<file path="src/rtl/ksa_pulse_result_capture.sv">
// Receiver for the pulse-coded adder: synchronizes GCLK/sum/cout pulses, frames one
// word per GCLK window, flags glitch/race/overflow and queues words in a small FIFO.
module ksa_pulse_result_capture #(
  parameter int NBITS        = 4,
  parameter int FIFO_DEPTH   = 8,
  parameter int SYNC_STAGES  = 2,
  parameter int SKIP_WINDOWS = 0
) (
  input  logic             SCLK_Pad,
  input  logic             rst_Pad,
  input  logic             GCLK_Pad,
  input  logic [NBITS-1:0] sum_Pad,
  input  logic             cout_Pad,
  output logic [NBITS:0]   out_data,
  output logic             out_valid,
  input  logic             out_ready,
  output logic [15:0]      win_count,
  output logic             glitch_err,
  output logic             race_err,
  output logic             ovf_err,
  input  logic             err_clr
);

  localparam int W   = NBITS + 2;
  localparam int AW  = $clog2(FIFO_DEPTH);
  localparam int CW  = AW + 1;
  localparam int SKW = $clog2(SKIP_WINDOWS + 1) + 1;
  localparam logic [SKW-1:0] SKIP_L = SKW'(SKIP_WINDOWS);
  localparam logic [CW-1:0]  FULL_L = CW'(FIFO_DEPTH);

  // Bit layout of every synchronizer stage: {gclk, cout, sum[NBITS-1:0]}
  logic [W-1:0]     sync_q [SYNC_STAGES];
  logic [W-1:0]     sync_d [SYNC_STAGES];
  logic [W-1:0]     prev_q, prev_d;
  logic [NBITS:0]   acc_q, acc_d;
  logic [SKW-1:0]   skip_cnt_q, skip_cnt_d;
  logic [AW-1:0]    wr_ptr_q, wr_ptr_d, rd_ptr_q, rd_ptr_d;
  logic [CW-1:0]    cnt_q, cnt_d;
  logic [NBITS:0]   out_data_q, out_data_d;
  logic [15:0]      win_count_q, win_count_d;
  logic             glitch_q, glitch_d, race_q, race_d, ovf_q, ovf_d;
  logic [NBITS:0]   mem_q [FIFO_DEPTH];

  logic [W-1:0]     rise;
  logic             gclk_rise;
  logic [NBITS:0]   data_rise;
  logic [NBITS:0]   word;
  logic             skip_done, full, push_req, push, pop;

  always_comb begin
    sync_d[0] = {GCLK_Pad, cout_Pad, sum_Pad};
    for (int i = 1; i < SYNC_STAGES; i++) sync_d[i] = sync_q[i-1];
  end

  always_comb begin
    prev_d    = sync_q[SYNC_STAGES-1];
    rise      = sync_q[SYNC_STAGES-1] & ~prev_q;
    gclk_rise = rise[W-1];
    data_rise = rise[NBITS:0];
    // A data pulse coincident with GCLK belongs to the window being closed
    word      = acc_q | data_rise;
    acc_d     = gclk_rise ? '0 : word;

    skip_done  = (skip_cnt_q >= SKIP_L);
    skip_cnt_d = skip_cnt_q;
    if (gclk_rise && !skip_done) skip_cnt_d = skip_cnt_q + 1'b1;

    win_count_d = win_count_q + {15'd0, gclk_rise};

    full     = (cnt_q == FULL_L);
    push_req = gclk_rise && skip_done;
    // Fullness is judged on the registered count, so a same-cycle pop never makes room
    push     = push_req && !full;
    pop      = (cnt_q != '0) && out_ready;

    wr_ptr_d = push ? wr_ptr_q + 1'b1 : wr_ptr_q;
    rd_ptr_d = pop  ? rd_ptr_q + 1'b1 : rd_ptr_q;
    cnt_d    = cnt_q + CW'(push) - CW'(pop);

    // Registered head: forward the incoming word when it lands in the head slot
    if (cnt_d == '0)                      out_data_d = '0;
    else if (push && wr_ptr_q == rd_ptr_d) out_data_d = word;
    else                                  out_data_d = mem_q[rd_ptr_d];

    glitch_d = (glitch_q & ~err_clr) | (!gclk_rise && |(acc_q & data_rise));
    race_d   = (race_q   & ~err_clr) | (gclk_rise && |data_rise);
    ovf_d    = (ovf_q    & ~err_clr) | (push_req && full);
  end

  always_ff @(posedge SCLK_Pad or posedge rst_Pad) begin
    if (rst_Pad) begin
      for (int i = 0; i < SYNC_STAGES; i++) sync_q[i] <= '0;
      prev_q      <= '0;
      acc_q       <= '0;
      skip_cnt_q  <= '0;
      wr_ptr_q    <= '0;
      rd_ptr_q    <= '0;
      cnt_q       <= '0;
      out_data_q  <= '0;
      win_count_q <= '0;
      glitch_q    <= 1'b0;
      race_q      <= 1'b0;
      ovf_q       <= 1'b0;
    end else begin
      for (int i = 0; i < SYNC_STAGES; i++) sync_q[i] <= sync_d[i];
      prev_q      <= prev_d;
      acc_q       <= acc_d;
      skip_cnt_q  <= skip_cnt_d;
      wr_ptr_q    <= wr_ptr_d;
      rd_ptr_q    <= rd_ptr_d;
      cnt_q       <= cnt_d;
      out_data_q  <= out_data_d;
      win_count_q <= win_count_d;
      glitch_q    <= glitch_d;
      race_q      <= race_d;
      ovf_q       <= ovf_d;
    end
  end

  // Storage needs no reset: entries are only visible through the pointers
  always_ff @(posedge SCLK_Pad) begin
    if (push) mem_q[wr_ptr_q] <= word;
  end

  assign out_data   = out_data_q;
  assign out_valid  = (cnt_q != '0);
  assign win_count  = win_count_q;
  assign glitch_err = glitch_q;
  assign race_err   = race_q;
  assign ovf_err    = ovf_q;

endmodule

</file>
<file path="config.mk">
export PLATFORM = asap7
export DESIGN_NAME = ksa_pulse_result_capture
export DESIGN_NICKNAME = d
export VERILOG_FILES = /design/src/rtl/ksa_pulse_result_capture.sv
export SDC_FILE = /design/constraint.sdc
export NUM_CORES = 1
export LEC_CHECK = 0
export ABC_AREA = 1
export BUFFER_PORTS_ARGS = -buffer_cell BUFx2_ASAP7_75t_R
export CORE_MARGIN = 0.75
export CORE_UTILIZATION = 54
export CORNER = TC
export DETAILED_ROUTE_END_ITERATION = 8
export PLACE_DENSITY = 0.8
export SLEW_MARGIN = 20
export SYNTH_ARGS = -nofsm -noshare
export SYNTH_HDL_FRONTEND = slang
export SYNTH_SLANG_ARGS = --single-unit
export TNS_END_PERCENT = 100
</file>
<file path="constraint.sdc">
# times in ps, capacitances in fF
create_clock -name SCLK_Pad -period 409 [get_ports SCLK_Pad]
set_input_delay 81.8 -clock SCLK_Pad [delete_from_list [all_inputs] [get_ports SCLK_Pad]]
set_output_delay 81.8 -clock SCLK_Pad [all_outputs]
set_load 2 [all_outputs]
</file>
==> results.rst, run 1 <==
.. list-table::
   :header-rows: 1

   * - Metric
     - Value
   * - Level count of the clock H-tree
     - 3
   * - Global-route wire length before repair
     - 1812 um
   * - Startpoint of the lowest-slack register-to-register path
     - cnt_q[1]$_DFF_PP0_
   * - Vertical extent of the die
     - 12.87 um
   * - DRC Markers
     - 0
   * - # resized after CTS
     - 0
   * - Hold Crit Depth
     - 1
   * - Syn_area_per_cell
     - 0.1441 um2
   * - CP endpoint kind
     - flip-flop
   * - CTS tree
     - built
   * - Detailed router's first-iteration violation count
     - 85
   * - Final design area excluding fillers
     - 79.20 um2
   * - Clock insertion delay at the later pin of the skew report
     - 68 ps
   * - Internal portion of total power
     - 0.0007448 W
   * - Shortest clock period the worst path allows after layout
     - 388.6 ps
   * - Maximum fanout count along the critical path
     - 5
   * - Static Leakage
     - 51.29 nW
   * - IR drop worst, VDD
     - 0.004717 V
   * - Final Hold Fails
     - 0
   * - Warnings, synthesis
     - 1
   * - Post-route setup TNS
     - 0 ps
   * - Hold endpoint
     - sync_d[1]$_DFF_PP0_
   * - Share of the yosys chip area belonging to registers
     - 47.70%
   * - Worst reg2reg endpoint
     - out_data[2]$_DFF_PP0_
   * - Final count of pins violating max slew
     - 0
   * - Worst slew margin relative to its limit
     - 68.28%
   * - Worst setup skew after layout
     - 5.881 ps
   * - Total of flip-flops plus latches after synthesis
     - 97
   * - CTS Buf Count
     - 9
   * - Routability congestion estimate from global placement
     - 0.5508
   * - Initial Utilization
     - 55.56%
   * - Area grow syn2layout
     - 13.54%
   * - Post-DP HPWL
     - 777.5 um
   * - Fraction of layout cells with a size suffix above 1
     - 19.73%
   * - Hold/Removal Path Class
     - in -> reg
   * - Sw frac
     - 43.24%
   * - Kind of critical path
     - reg -> reg
   * - Clock sink count
     - 97
   * - RSZ-0062 raised after global routing
     - no
   * - Critical path arrival
     - 451 ps
   * - FF-to-FF setup slack
     - 20 ps
   * - Clk Tree Root Cell
     - BUFx4_ASAP7_75t_R
   * - Count of input and output buffers
     - 34
   * - Total global-route track usage
     - 8.506%
   * - Vias in the first global route
     - 3933
   * - Required time at the endpoint of the critical path
     - 472 ps
   * - Power Dens Cells
     - 16570 nW/um2
   * - Die width
     - 12.87 um
   * - Total vias in the final route
     - 4093
   * - Leftover overflow at the end of global routing
     - 0
   * - Proportion of power drawn by the clock network
     - 12.5%
   * - Clk buf depth
     - 2
   * - Number of instances in the synthesized netlist
     - 484
   * - Net load switching power
     - 0.0005675 W
   * - Post-route fraction of the period consumed by the critical path
     - 95.01%
   * - Max frequency
     - 2573 MHz
   * - Layout net count
     - 589
   * - Number of optimization iterations in the first detailed-route pass
     - 2
   * - Largest net degree at the start of global routing
     - 58
   * - Tightest Pin Transition
     - 101.5 ps
   * - Outcome
     - finished clean
   * - Number of top-level pins
     - 35
   * - Die outline area
     - 165.5 um2
   * - Detail-routed net length per standard cell
     - 1.577 um
   * - Placed inst area
     - 75.77 um2
   * - Core Box Area
     - 125.5 um2
   * - Worst r2r path cells
     - 13
   * - Number of maximum-capacitance constraint violations
     - 0
   * - Combinational share of power
     - 48.4%
   * - Detailed Route WL
     - 1049 um
   * - Launching element type of the critical path
     - flip-flop
   * - Distinct cells, synth
     - 32
   * - Post-synth design cell area
     - 69.75 um2
   * - Worst setup startpoint
     - cnt_q[1]$_DFF_PP0_
   * - Antenna-violating nets left
     - 0
   * - Total of endpoints with negative setup slack in the final report
     - 0
   * - Register share of total power
     - 39.1%
   * - Clock transition time at the flip-flop clock pins of the worst setup and hold paths
     - 32 ps
   * - Worst Hold Launch
     - sum_Pad[1]
   * - Number of rows created at floorplan
     - 41
   * - Antenna Cells
     - 0
   * - Average via count per standard cell
     - 6.155
==> Yosys cell counts (all sizes together) <==
cell type / n / area [um2]
AOI21: 24 / 2.799
OR2: 1 / 0.08748
TIEHI: 1 / 0.04374
NAND3: 6 / 0.9623
AO21: 46 / 4.024
BUF: 19 / 1.750
NAND2: 28 / 2.683
NOR2: 107 / 9.769
XNOR2: 1 / 0.1604
NOR3: 5 / 0.8019
OAI21: 35 / 4.082
XOR2: 22 / 3.528
AND2: 6 / 0.5249
OR3: 1 / 0.08748
FA: 1 / 0.2041
INV: 66 / 3.135
AOI211: 1 / 0.1750
AO221: 1 / 0.1458
AND3: 10 / 0.8748
OA21: 4 / 0.4082
AO32: 2 / 0.2333
DFFASRHQN: 57 / 21.61
DFFHQN: 40 / 11.66
==> what timing repair did <==
item | 4_1_cts | 5_1_grt
hold buffers | 0 | 0
endpoints found under the setup margin | 0 | 5
setup buffers | 0 | 5
==> worst max-delay path, stage by stage, from the launching register on <==
cell and delay [ps]:
DFFASRHQNx1_ASAP7_75t_R 83, AND2x2_ASAP7_75t_R 36, AOI21x1_ASAP7_75t_R 28, NOR2x2_ASAP7_75t_R 23, INVx2_ASAP7_75t_R 13, AO21x1_ASAP7_75t_R 32
FAx1_ASAP7_75t_R 27, XOR2x2_ASAP7_75t_R 39, INVx1_ASAP7_75t_R 9, OR2x2_ASAP7_75t_R 24, AOI21x1_ASAP7_75t_R 15, OAI21x1_ASAP7_75t_R 21
INVx3_ASAP7_75t_R 18, AOI21x1_ASAP7_75t_R 12
==> through the flow <==
step           instances  utilization, %  total power (W)  hold WS, ps  setup WS, ps
6_report             665           63.09         0.001312        8.754         20.40
5_1_grt              665           63.09         0.001366        2.985         3.941
4_1_cts              658           62.23         0.001304        7.066         7.793
3_5_place_dp         642           60.36         0.001146        47.24         9.620
3_3_place_gp         642           60.36         0.001134        46.80         23.63
2_1_floorplan        540               -         0.001088        46.63         18.77
==> cells in the final DEF (no fill, tap or decap), types with 5 or more instances in the layout <==
cell type                synthesis  routed
AND2x2_ASAP7_75t_R               6       6
AND3x1_ASAP7_75t_R              10      10
AO21x1_ASAP7_75t_R              46      46
AOI21x1_ASAP7_75t_R             24      24
BUFx2_ASAP7_75t_R                8      34
BUFx3_ASAP7_75t_R                7      10
BUFx4_ASAP7_75t_R                0       9
DFFASRHQNx1_ASAP7_75t_R         57      57
DFFHQNx1_ASAP7_75t_R            40      40
INVx1_ASAP7_75t_R               59      58
INVx5_ASAP7_75t_R                2       6
NAND2x1_ASAP7_75t_R             24      24
NAND3x1_ASAP7_75t_R              6       6
NOR2x1_ASAP7_75t_R             100     100
NOR2x2_ASAP7_75t_R               7       7
NOR3x1_ASAP7_75t_R               5       5
OAI21x1_ASAP7_75t_R             35      35
TIEHIx1_ASAP7_75t_R              1      57
XOR2x2_ASAP7_75t_R              22      22
==> layout make-up <==
class	count	area [um2]
fillers	624	46.34
flip-flops and latches	97	33.27
multi-input cells	301	31.55
repair buffers	46	3.995
inverters	66	3.149
tie cells	57	2.493
well taps	82	2.391
clock inverters	7	1.429
clock buffers	9	0.9185
==> state kept, by name (all words and copies together) (netlist names) <==
| name | count |
|---|---|
| mem_q | 40 |
| win_count | 16 |
| prev_d | 6 |
| prev_q | 6 |
| sync_d | 6 |
| acc_q | 5 |
| out_data | 5 |
| cnt_q | 4 |
| rd_ptr_q | 3 |
| wr_ptr_q | 3 |
| glitch_err | 1 |
| ovf_err | 1 |
| race_err | 1 |
==> routing by layer <==
metal | GRT usage, % | vias to the layer above | share of wire, % | wire length [um]
M7 | 0 | - | 0 | 0
M6 | 0 | 0 | 0 | 0
M5 | 2.974 | 0 | 2.5 | 26
M4 | 2.041 | 25 | 5.2 | 55
M3 | 17.16 | 143 | 52 | 544
M2 | 19.68 | 2285 | 40 | 423
M1 | - | 1640 | - | -
==> power groups by stage <==
stage,logic [W],clock network [W],registers [W]
after floorplan,0.000584,0,0.000504
after detailed placement,0.000617,0,0.000529
final,0.000635,0.000164,0.000513
after global placement,0.000607,0,0.000526
after global routing,0.000672,0.000175,0.000520
after CTS,0.000620,0.000165,0.000519
==> cells by family (layout without fill, tap and decap cells) <==
group / count (synthesis) / in the layout / share of synthesized area, %
adders and majority gates: 1 / 1 / 0.2926
and+or+nand+nor: 164 / 164 / 22.64
xor gates and xnor gates: 23 / 23 / 5.288
buffers and inverters: 85 / 128 / 7.003
AOI/OAI and AO/OA: 113 / 113 / 17.02
DFF: 97 / 97 / 47.70
other: 1 / 57 / 0.06271
==> worst max-delay path by stage <==
| stage | to | cells after the start |
|---|---|---|
| 2_1_floorplan | out_data[0]$_DFF_PP0_ | 14 |
| 3_3_place_gp | out_data[2]$_DFF_PP0_ | 14 |
| 3_5_place_dp | out_data[2]$_DFF_PP0_ | 14 |
| 5_1_grt | out_data[2]$_DFF_PP0_ | 13 |
| 6_report | out_data[2]$_DFF_PP0_ | 13 |
| 4_1_cts | out_data[2]$_DFF_PP0_ | 14 |
(Power assumes the default switching activity.)
==> run 2: changes to the inputs <==
- RECOVER_POWER: default -> 100
==> run 2 against run 1 <==
Against the previous run:
- first-iteration DRC count is 19% lower
- critical path depth is the same
- non-clock buffer count did not move
- fmax increased by 0.48%
- final cell count stayed put
- clock power is essentially flat
- routed wire length shrank 0.29%
- sequential power is essentially flat
- die area stayed put
- critical path type unchanged
- critical endpoint unchanged
==> results.rst, run 2 (same netlist as run 1, synthesis figures left out) <==
.. list-table::
   :header-rows: 1

   * - Metric
     - Value
   * - Outcome
     - finished clean (unchanged)
   * - Most frequent cells in the layout
     - NOR2x1_ASAP7_75t_R (104), INVx1_ASAP7_75t_R (59), DFFASRHQNx1_ASAP7_75t_R (57), TIEHIx1_ASAP7_75t_R (57), AO21x1_ASAP7_75t_R (46) (was NOR2x1_ASAP7_75t_R (100), INVx1_ASAP7_75t_R (58), DFFASRHQNx1_ASAP7_75t_R (57), TIEHIx1_ASAP7_75t_R (57), AO21x1_ASAP7_75t_R (46))
   * - Combinational share of power
     - 48.2% (was 48.4%)
   * - Required time at the endpoint of the critical path
     - 458 ps (was 472 ps)
   * - Max frequency
     - 2586 MHz (was 2573 MHz)
   * - IR drop worst, VDD
     - 0.004717 V (about the same)
   * - Most common cell after layout, fill and taps aside
     - NOR2x1_ASAP7_75t_R (unchanged)
   * - Final Hold Fails
     - 0 (unchanged)
   * - Number of optimization iterations in the first detailed-route pass
     - 3 (was 2)
   * - Shortest clock period the worst path allows after layout
     - 386.7 ps (was 388.6 ps)
   * - Area grow syn2layout
     - 12.33% (was 13.54%)
   * - Vertical extent of the die
     - 12.87 um (unchanged)
   * - Fraction of layout cells with a size suffix above 1
     - 18.70% (was 19.73%)
   * - Number of maximum-capacitance constraint violations
     - 0 (unchanged)
   * - Initial Utilization
     - 55.56% (unchanged)
   * - Max FFs per register
     - 40 (unchanged)
   * - Critical path arrival
     - 436 ps (was 451 ps)
   * - Total of endpoints with negative setup slack in the final report
     - 0 (unchanged)
   * - Global-route wire length before repair
     - 1812 um (unchanged)
   * - Post-route fraction of the period consumed by the critical path
     - 94.56% (was 95.01%)
   * - CTS Buf Count
     - 9 (unchanged)
   * - Detail-routed net length per standard cell
     - 1.573 um (was 1.577 um)
   * - DRC Markers
     - 0 (unchanged)
   * - Post-DP HPWL
     - 777.5 um (unchanged)
   * - Number of rows created at floorplan
     - 41 (unchanged)
   * - Static Leakage
     - 49.98 nW (was 51.29 nW)
   * - Core Box Area
     - 125.5 um2 (unchanged)
   * - Post-route setup TNS
     - 0 ps (unchanged)
   * - Total vias in the final route
     - 4060 (was 4093)
   * - Launching element type of the critical path
     - flip-flop (unchanged)
   * - Final design area excluding fillers
     - 78.35 um2 (was 79.20 um2)
   * - RSZ-0062 raised after global routing
     - no (unchanged)
   * - Leftover overflow at the end of global routing
     - 0 (unchanged)
   * - Max stage delay on crit path
     - 83 ps (about the same)
   * - Register with the most flip-flops
     - mem_q (unchanged)
   * - Vias in the first global route
     - 3933 (unchanged)
   * - Count of input and output buffers
     - 34 (unchanged)
   * - Net load switching power
     - 0.0005624 W (was 0.0005675 W)
   * - M4 wire len
     - 64 um (was 55 um)
   * - Hold/Removal Path Class
     - in -> reg (unchanged)
   * - Cell with the largest stage delay on the worst path
     - DFFASRHQNx1_ASAP7_75t_R (unchanged)
   * - Sw frac
     - 43.12% (was 43.24%)
   * - Maximum fanout count along the critical path
     - 5 (unchanged)
   * - Final count of pins violating max slew
     - 0 (unchanged)
   * - Placed inst area
     - 75.77 um2 (unchanged)
   * - Clk Tree Root Cell
     - BUFx4_ASAP7_75t_R (unchanged)
   * - CP delay by family, top
     - compound AO/OA/AOI/OAI gates (unchanged)
   * - CP endpoint kind
     - flip-flop (unchanged)
   * - Layout net count
     - 589 (unchanged)
   * - Die outline area
     - 165.5 um2 (unchanged)
   * - Clock sink count
     - 97 (unchanged)
   * - Wire length on M3
     - 540 um (was 544 um)
   * - Worst slew margin relative to its limit
     - 62.00% (was 68.28%)
   * - Number of buffers inserted for hold repair after clock tree synthesis
     - 0 (unchanged)
   * - Largest net degree at the start of global routing
     - 58 (unchanged)
   * - Level count of the clock H-tree
     - 3 (unchanged)
   * - Worst setup skew after layout
     - 5.535 ps (was 5.881 ps)
   * - Number of top-level pins
     - 35 (unchanged)
   * - Register share of total power
     - 39.3% (was 39.1%)
   * - Total global-route track usage
     - 8.506% (unchanged)
   * - Antenna-violating nets left
     - 0 (unchanged)
   * - Routability congestion estimate from global placement
     - 0.5508 (unchanged)
   * - Average via count per standard cell
     - 6.105 (was 6.155)
   * - Internal portion of total power
     - 0.0007418 W (was 0.0007448 W)
   * - M2 wire length
     - 416 um (was 423 um)
   * - Power Dens Cells
     - 16650 nW/um2 (was 16570 nW/um2)
   * - Clock transition time at the flip-flop clock pins of the worst setup and hold paths
     - 32 ps (about the same)
   * - Antenna Cells
     - 0 (unchanged)
   * - Detailed Route WL
     - 1046 um (was 1049 um)
   * - Clk buf depth
     - 2 (unchanged)
   * - Critical Path, Cell by Cell
     - NAND2x1, OAI21x1, NOR2x2, INVx2, AO21x1, FAx1, XOR2x2, INVx1, OR2x2, AOI21x1, OAI21x1, INVx3, AOI21x1 (was AND2x2, AOI21x1, NOR2x2, INVx2, AO21x1, FAx1, XOR2x2, INVx1, OR2x2, AOI21x1, OAI21x1, INVx3, AOI21x1)
   * - Crit path buffers/inverters
     - 3 (unchanged)
   * - Die width
     - 12.87 um (unchanged)
   * - Post-route total power
     - 0.001304 W (was 0.001312 W)
   * - Detailed router's first-iteration violation count
     - 69 (was 85)
   * - Clock insertion delay at the later pin of the skew report
     - 68 ps (about the same)
   * - Kind of critical path
     - reg -> reg (unchanged)
   * - Tightest Pin Transition
     - 121.6 ps (was 101.5 ps)
   * - CTS tree
     - built (unchanged)
   * - Proportion of power drawn by the clock network
     - 12.5% (about the same)
run 2: changes by cell type in the layout (fill, tap and decap cells not counted):
cell	before	now
BUFx2_ASAP7_75t_R	34	39
NOR2x1_ASAP7_75t_R	100	104
NOR2x2_ASAP7_75t_R	7	3
BUFx3_ASAP7_75t_R	10	7
BUFx16f_ASAP7_75t_R	2	0
INVx1_ASAP7_75t_R	58	59
INVx2_ASAP7_75t_R	3	2
NAND2x1_ASAP7_75t_R	24	25
NAND2x2_ASAP7_75t_R	4	3
run 2: final timing paths:
kind | from | end | slack (ps) | cells after the start
min reg2reg | sync_d[4]$_DFF_PP0_ | prev_d[4]$_DFF_PP0_ | 41 | 1
max | cnt_q[1]$_DFF_PP0_ | out_data[2]$_DFF_PP0_ | 22 | 13
min in group asynchronous | rst_Pad | prev_q[3]$_DFF_PP0_ | 20 | 2
max reg2reg | cnt_q[1]$_DFF_PP0_ | out_data[2]$_DFF_PP0_ | 22 | 13
max in group asynchronous | rst_Pad | sync_d[5]$_DFF_PP0_ | 214 | 4
min | sum_Pad[1] | sync_d[1]$_DFF_PP0_ | 9 | 1
run 2: final cells by class:
class	count	area, um2
inverters	66	3.135
multi-input cells	301	31.26
well taps	82	2.391
clock inverters	7	1.429
tie cells	57	2.493
clock buffers	9	0.9185
flip-flops and latches	97	33.27
repair buffers	46	3.455
fillers	637	47.18
run 2: power groups by stage:
stage | combinational (W) | sequential [W] | clock, W
final | 0.000629 | 0.000512 | 0.000163
after floorplan | 0.000584 | 0.000504 | 0
after global routing | 0.000666 | 0.000518 | 0.000175
after global placement | 0.000607 | 0.000526 | 0
after detailed placement | 0.000617 | 0.000529 | 0
after CTS | 0.000620 | 0.000519 | 0.000165
run 2: stage by stage:
| stage | util [%] | cells | hold WS [ps] | setup WS (ps) |
|---|---|---|---|---|
| after floorplan | - | 540 | 46.63 | 18.77 |
| after global placement | 60.36 | 642 | 46.80 | 23.63 |
| after detailed placement | 60.36 | 642 | 47.24 | 9.620 |
| after CTS | 62.23 | 658 | 7.066 | 7.793 |
| after global routing | 62.42 | 665 | 2.985 | 3.941 |
| final | 62.42 | 665 | 8.793 | 22.26 |
run 2: repair_timing:
action / 4_1_cts / 5_1_grt
gates resized for setup: 0 / 0
setup buffers: 0 / 5
setup endpoints to repair: 0 / 5
run 2: routing by layer:
layer	GRT usage, %	share of wire [%]	vias up
M6	0	0	0
M3	17.16	52	151
M7	0	0	-
M4	2.041	6.1	26
M5	2.974	2.5	0
M1	-	-	1640
M2	19.68	40	2243
==> run 3: changes to the inputs <==
- CORE_ASPECT_RATIO: default -> 1.2
==> run 3 against run 2 <==
Against the previous run:
- utilization is 0.86 points lower
- power is 1.5% lower
- critical path type unchanged
- worst hold slack better by 1.9 ps
- routed wire length is 0.38% higher
- critical endpoint unchanged
- highest routed layer unchanged
- final cell count is 0.60% higher
==> results.rst, run 3 (same netlist as run 1, synthesis figures left out) <==
.. list-table::
   :header-rows: 1

   * - Metric
     - Value
   * - Clk buf depth
     - 2 (unchanged)
   * - Number of buffers inserted for hold repair after clock tree synthesis
     - 0 (unchanged)
   * - Number of maximum-capacitance constraint violations
     - 0 (unchanged)
   * - Register with the most flip-flops
     - mem_q (unchanged)
   * - RSZ-0062 raised after global routing
     - no (unchanged)
   * - Routability congestion estimate from global placement
     - 0.5515 (was 0.5508)
   * - Required time at the endpoint of the critical path
     - 469 ps (was 458 ps)
   * - Final design area excluding fillers
     - 77.54 um2 (was 78.35 um2)
   * - Static Leakage
     - 49.37 nW (was 49.98 nW)
   * - Clock sink count
     - 97 (unchanged)
   * - Final count of pins violating max slew
     - 0 (unchanged)
   * - Clk Tree Root Cell
     - BUFx4_ASAP7_75t_R (unchanged)
   * - Worst setup skew after layout
     - 4.907 ps (was 5.535 ps)
   * - Most frequent cells in the layout
     - NOR2x1_ASAP7_75t_R (104), INVx1_ASAP7_75t_R (59), DFFASRHQNx1_ASAP7_75t_R (57), TIEHIx1_ASAP7_75t_R (57), AO21x1_ASAP7_75t_R (46) (unchanged)
   * - Number of rows created at floorplan
     - 45 (was 41)
   * - Maximum fanout count along the critical path
     - 5 (unchanged)
   * - CTS tree
     - built (unchanged)
   * - IR drop worst, VDD
     - 0.009404 V (was 0.004717 V)
   * - M4 wire len
     - 59 um (was 64 um)
   * - Largest net degree at the start of global routing
     - 58 (unchanged)
   * - Max FFs per register
     - 40 (unchanged)
   * - Detailed router's first-iteration violation count
     - 69 (unchanged)
   * - Area grow syn2layout
     - 11.16% (was 12.33%)
   * - Tightest Pin Transition
     - 125.6 ps (was 121.6 ps)
   * - Worst slew margin relative to its limit
     - 60.74% (was 62.00%)
   * - Outcome
     - finished clean (unchanged)
   * - Critical path arrival
     - 452 ps (was 436 ps)
   * - Vertical extent of the die
     - 13.95 um (was 12.87 um)
   * - Final Hold Fails
     - 0 (unchanged)
   * - Number of top-level pins
     - 35 (unchanged)
   * - Clock transition time at the flip-flop clock pins of the worst setup and hold paths
     - 31 ps (was 32 ps)
   * - Antenna Cells
     - 0 (unchanged)
   * - Post-route setup TNS
     - 0 ps (unchanged)
   * - Most common cell after layout, fill and taps aside
     - NOR2x1_ASAP7_75t_R (unchanged)
   * - Layout net count
     - 585 (was 589)
   * - Total vias in the final route
     - 3997 (was 4060)
   * - Die width
     - 11.87 um (was 12.87 um)
   * - # resized after CTS
     - 0 (unchanged)
   * - Number of optimization iterations in the first detailed-route pass
     - 2 (was 3)
   * - Power Dens Cells
     - 16570 nW/um2 (was 16650 nW/um2)
   * - Kind of critical path
     - reg -> reg (unchanged)
   * - Detail-routed net length per standard cell
     - 1.570 um (was 1.573 um)
   * - Placed inst area
     - 76.09 um2 (was 75.77 um2)
   * - Antenna-violating nets left
     - 0 (unchanged)
   * - M2 wire length
     - 416 um (unchanged)
   * - Clock insertion delay at the later pin of the skew report
     - 66 ps (was 68 ps)
   * - DRC Markers
     - 0 (unchanged)
   * - Post-route fraction of the period consumed by the critical path
     - 95.82% (was 94.56%)
   * - Hold/Removal Path Class
     - in -> reg (unchanged)
   * - Shortest clock period the worst path allows after layout
     - 391.9 ps (was 386.7 ps)
   * - Fraction of layout cells with a size suffix above 1
     - 18.13% (was 18.70%)
   * - Detailed Route WL
     - 1050 um (was 1046 um)
   * - Die outline area
     - 165.6 um2 (was 165.5 um2)
   * - CP endpoint kind
     - flip-flop (unchanged)
   * - Wire length on M3
     - 548 um (was 540 um)
   * - Average via count per standard cell
     - 5.975 (was 6.105)
   * - Post-DP HPWL
     - 774 um (was 777.5 um)
   * - Max frequency
     - 2552 MHz (was 2586 MHz)
   * - Leftover overflow at the end of global routing
     - 0 (unchanged)
   * - Initial Utilization
     - 55.37% (was 55.56%)
   * - Setup repair bufs after CTS
     - 0 (unchanged)
   * - Global-route wire length before repair
     - 1778 um (was 1812 um)
   * - Vias in the first global route
     - 3882 (was 3933)
   * - CTS Buf Count
     - 9 (unchanged)
   * - Count of input and output buffers
     - 34 (unchanged)
   * - Level count of the clock H-tree
     - 3 (unchanged)
   * - Total of endpoints with negative setup slack in the final report
     - 0 (unchanged)
   * - Total global-route track usage
     - 8.357% (was 8.506%)
   * - Core Box Area
     - 126.0 um2 (was 125.5 um2)
   * - Launching element type of the critical path
     - flip-flop (unchanged)
## run 3: stage by stage
stage	total power [W]	setup slack, ps	util [%]	hold WS [ps]	std cells
final	0.001284	17.11	61.55	10.70	669
after global routing	0.001334	3.340	61.55	6.878	669
after CTS	0.001295	17.81	61.71	10.97	667
after detailed placement	0.001146	21.37	60.41	46.97	651
after global placement	0.001138	31.25	60.41	46.78	651
after floorplan	0.001088	18.77	-	46.63	540
## run 3: report_power, final
part | total, W | switching (W) | internal [W] | leakage (nW)
clock | 0.000155 | 0.0000976 | 0.0000575 | 1.97
sequential | 0.000516 | 0.0000952 | 0.000420 | 18.9
combinational | 0.000614 | 0.000353 | 0.000261 | 28.5
total | 0.00128 | 0.000545 | 0.000739 | 49.4
## run 3: area by class of cell
cell class / count / area, um2
clock buffer: 11 / 1.166
tap: 90 / 2.624
inverter: 66 / 3.135
fill: 643 / 48.43
timing repair buffer: 42 / 3.106
clock inverter: 5 / 0.4811
sequential: 97 / 33.27
multi-input combinational: 301 / 31.26
tie: 57 / 2.493
## run 3: routing by layer
layer | global-route usage (%) | share of wire (%) | vias to the layer above
M7 | 0 | 0 | -
M6 | 0 | 0 | 0
M5 | 2.517 | 2.5 | 0
M4 | 2.171 | 5.6 | 30
M3 | 17.27 | 52 | 134
M2 | 18.81 | 40 | 2201
M1 | - | - | 1632
## run 3: critical path, cell delays in order, from the launching register on
cell and delay, ps:
DFFASRHQNx1_ASAP7_75t_R 87, NAND2x2_ASAP7_75t_R 24, INVx2_ASAP7_75t_R 12, AOI21x1_ASAP7_75t_R 28
NOR2x2_ASAP7_75t_R 22, INVx2_ASAP7_75t_R 13, AO21x1_ASAP7_75t_R 32, FAx1_ASAP7_75t_R 26
XOR2x2_ASAP7_75t_R 39, INVx1_ASAP7_75t_R 10, OR2x2_ASAP7_75t_R 24, AOI21x1_ASAP7_75t_R 15
OAI21x1_ASAP7_75t_R 22, INVx3_ASAP7_75t_R 18, AOI21x1_ASAP7_75t_R 12
## run 3: path summary, 6_finish.rpt
kind / cells past startpoint / startpoint / to / slack [ps]
setup / recovery: 14 / cnt_q[2]$_DFF_PP0_ / out_data[2]$_DFF_PP0_ / 17
max in group asynchronous: 4 / rst_Pad / prev_q[2]$_DFF_PP0_ / 202
setup reg to reg: 14 / cnt_q[2]$_DFF_PP0_ / out_data[2]$_DFF_PP0_ / 17
hold reg to reg: 1 / sync_d[5]$_DFF_PP0_ / prev_d[5]$_DFF_PP0_ / 44
hold / removal: 1 / sum_Pad[0] / sync_d[0]$_DFF_PP0_ / 11
min in group asynchronous: 2 / rst_Pad / win_count[12]$_DFF_PP0_ / 27
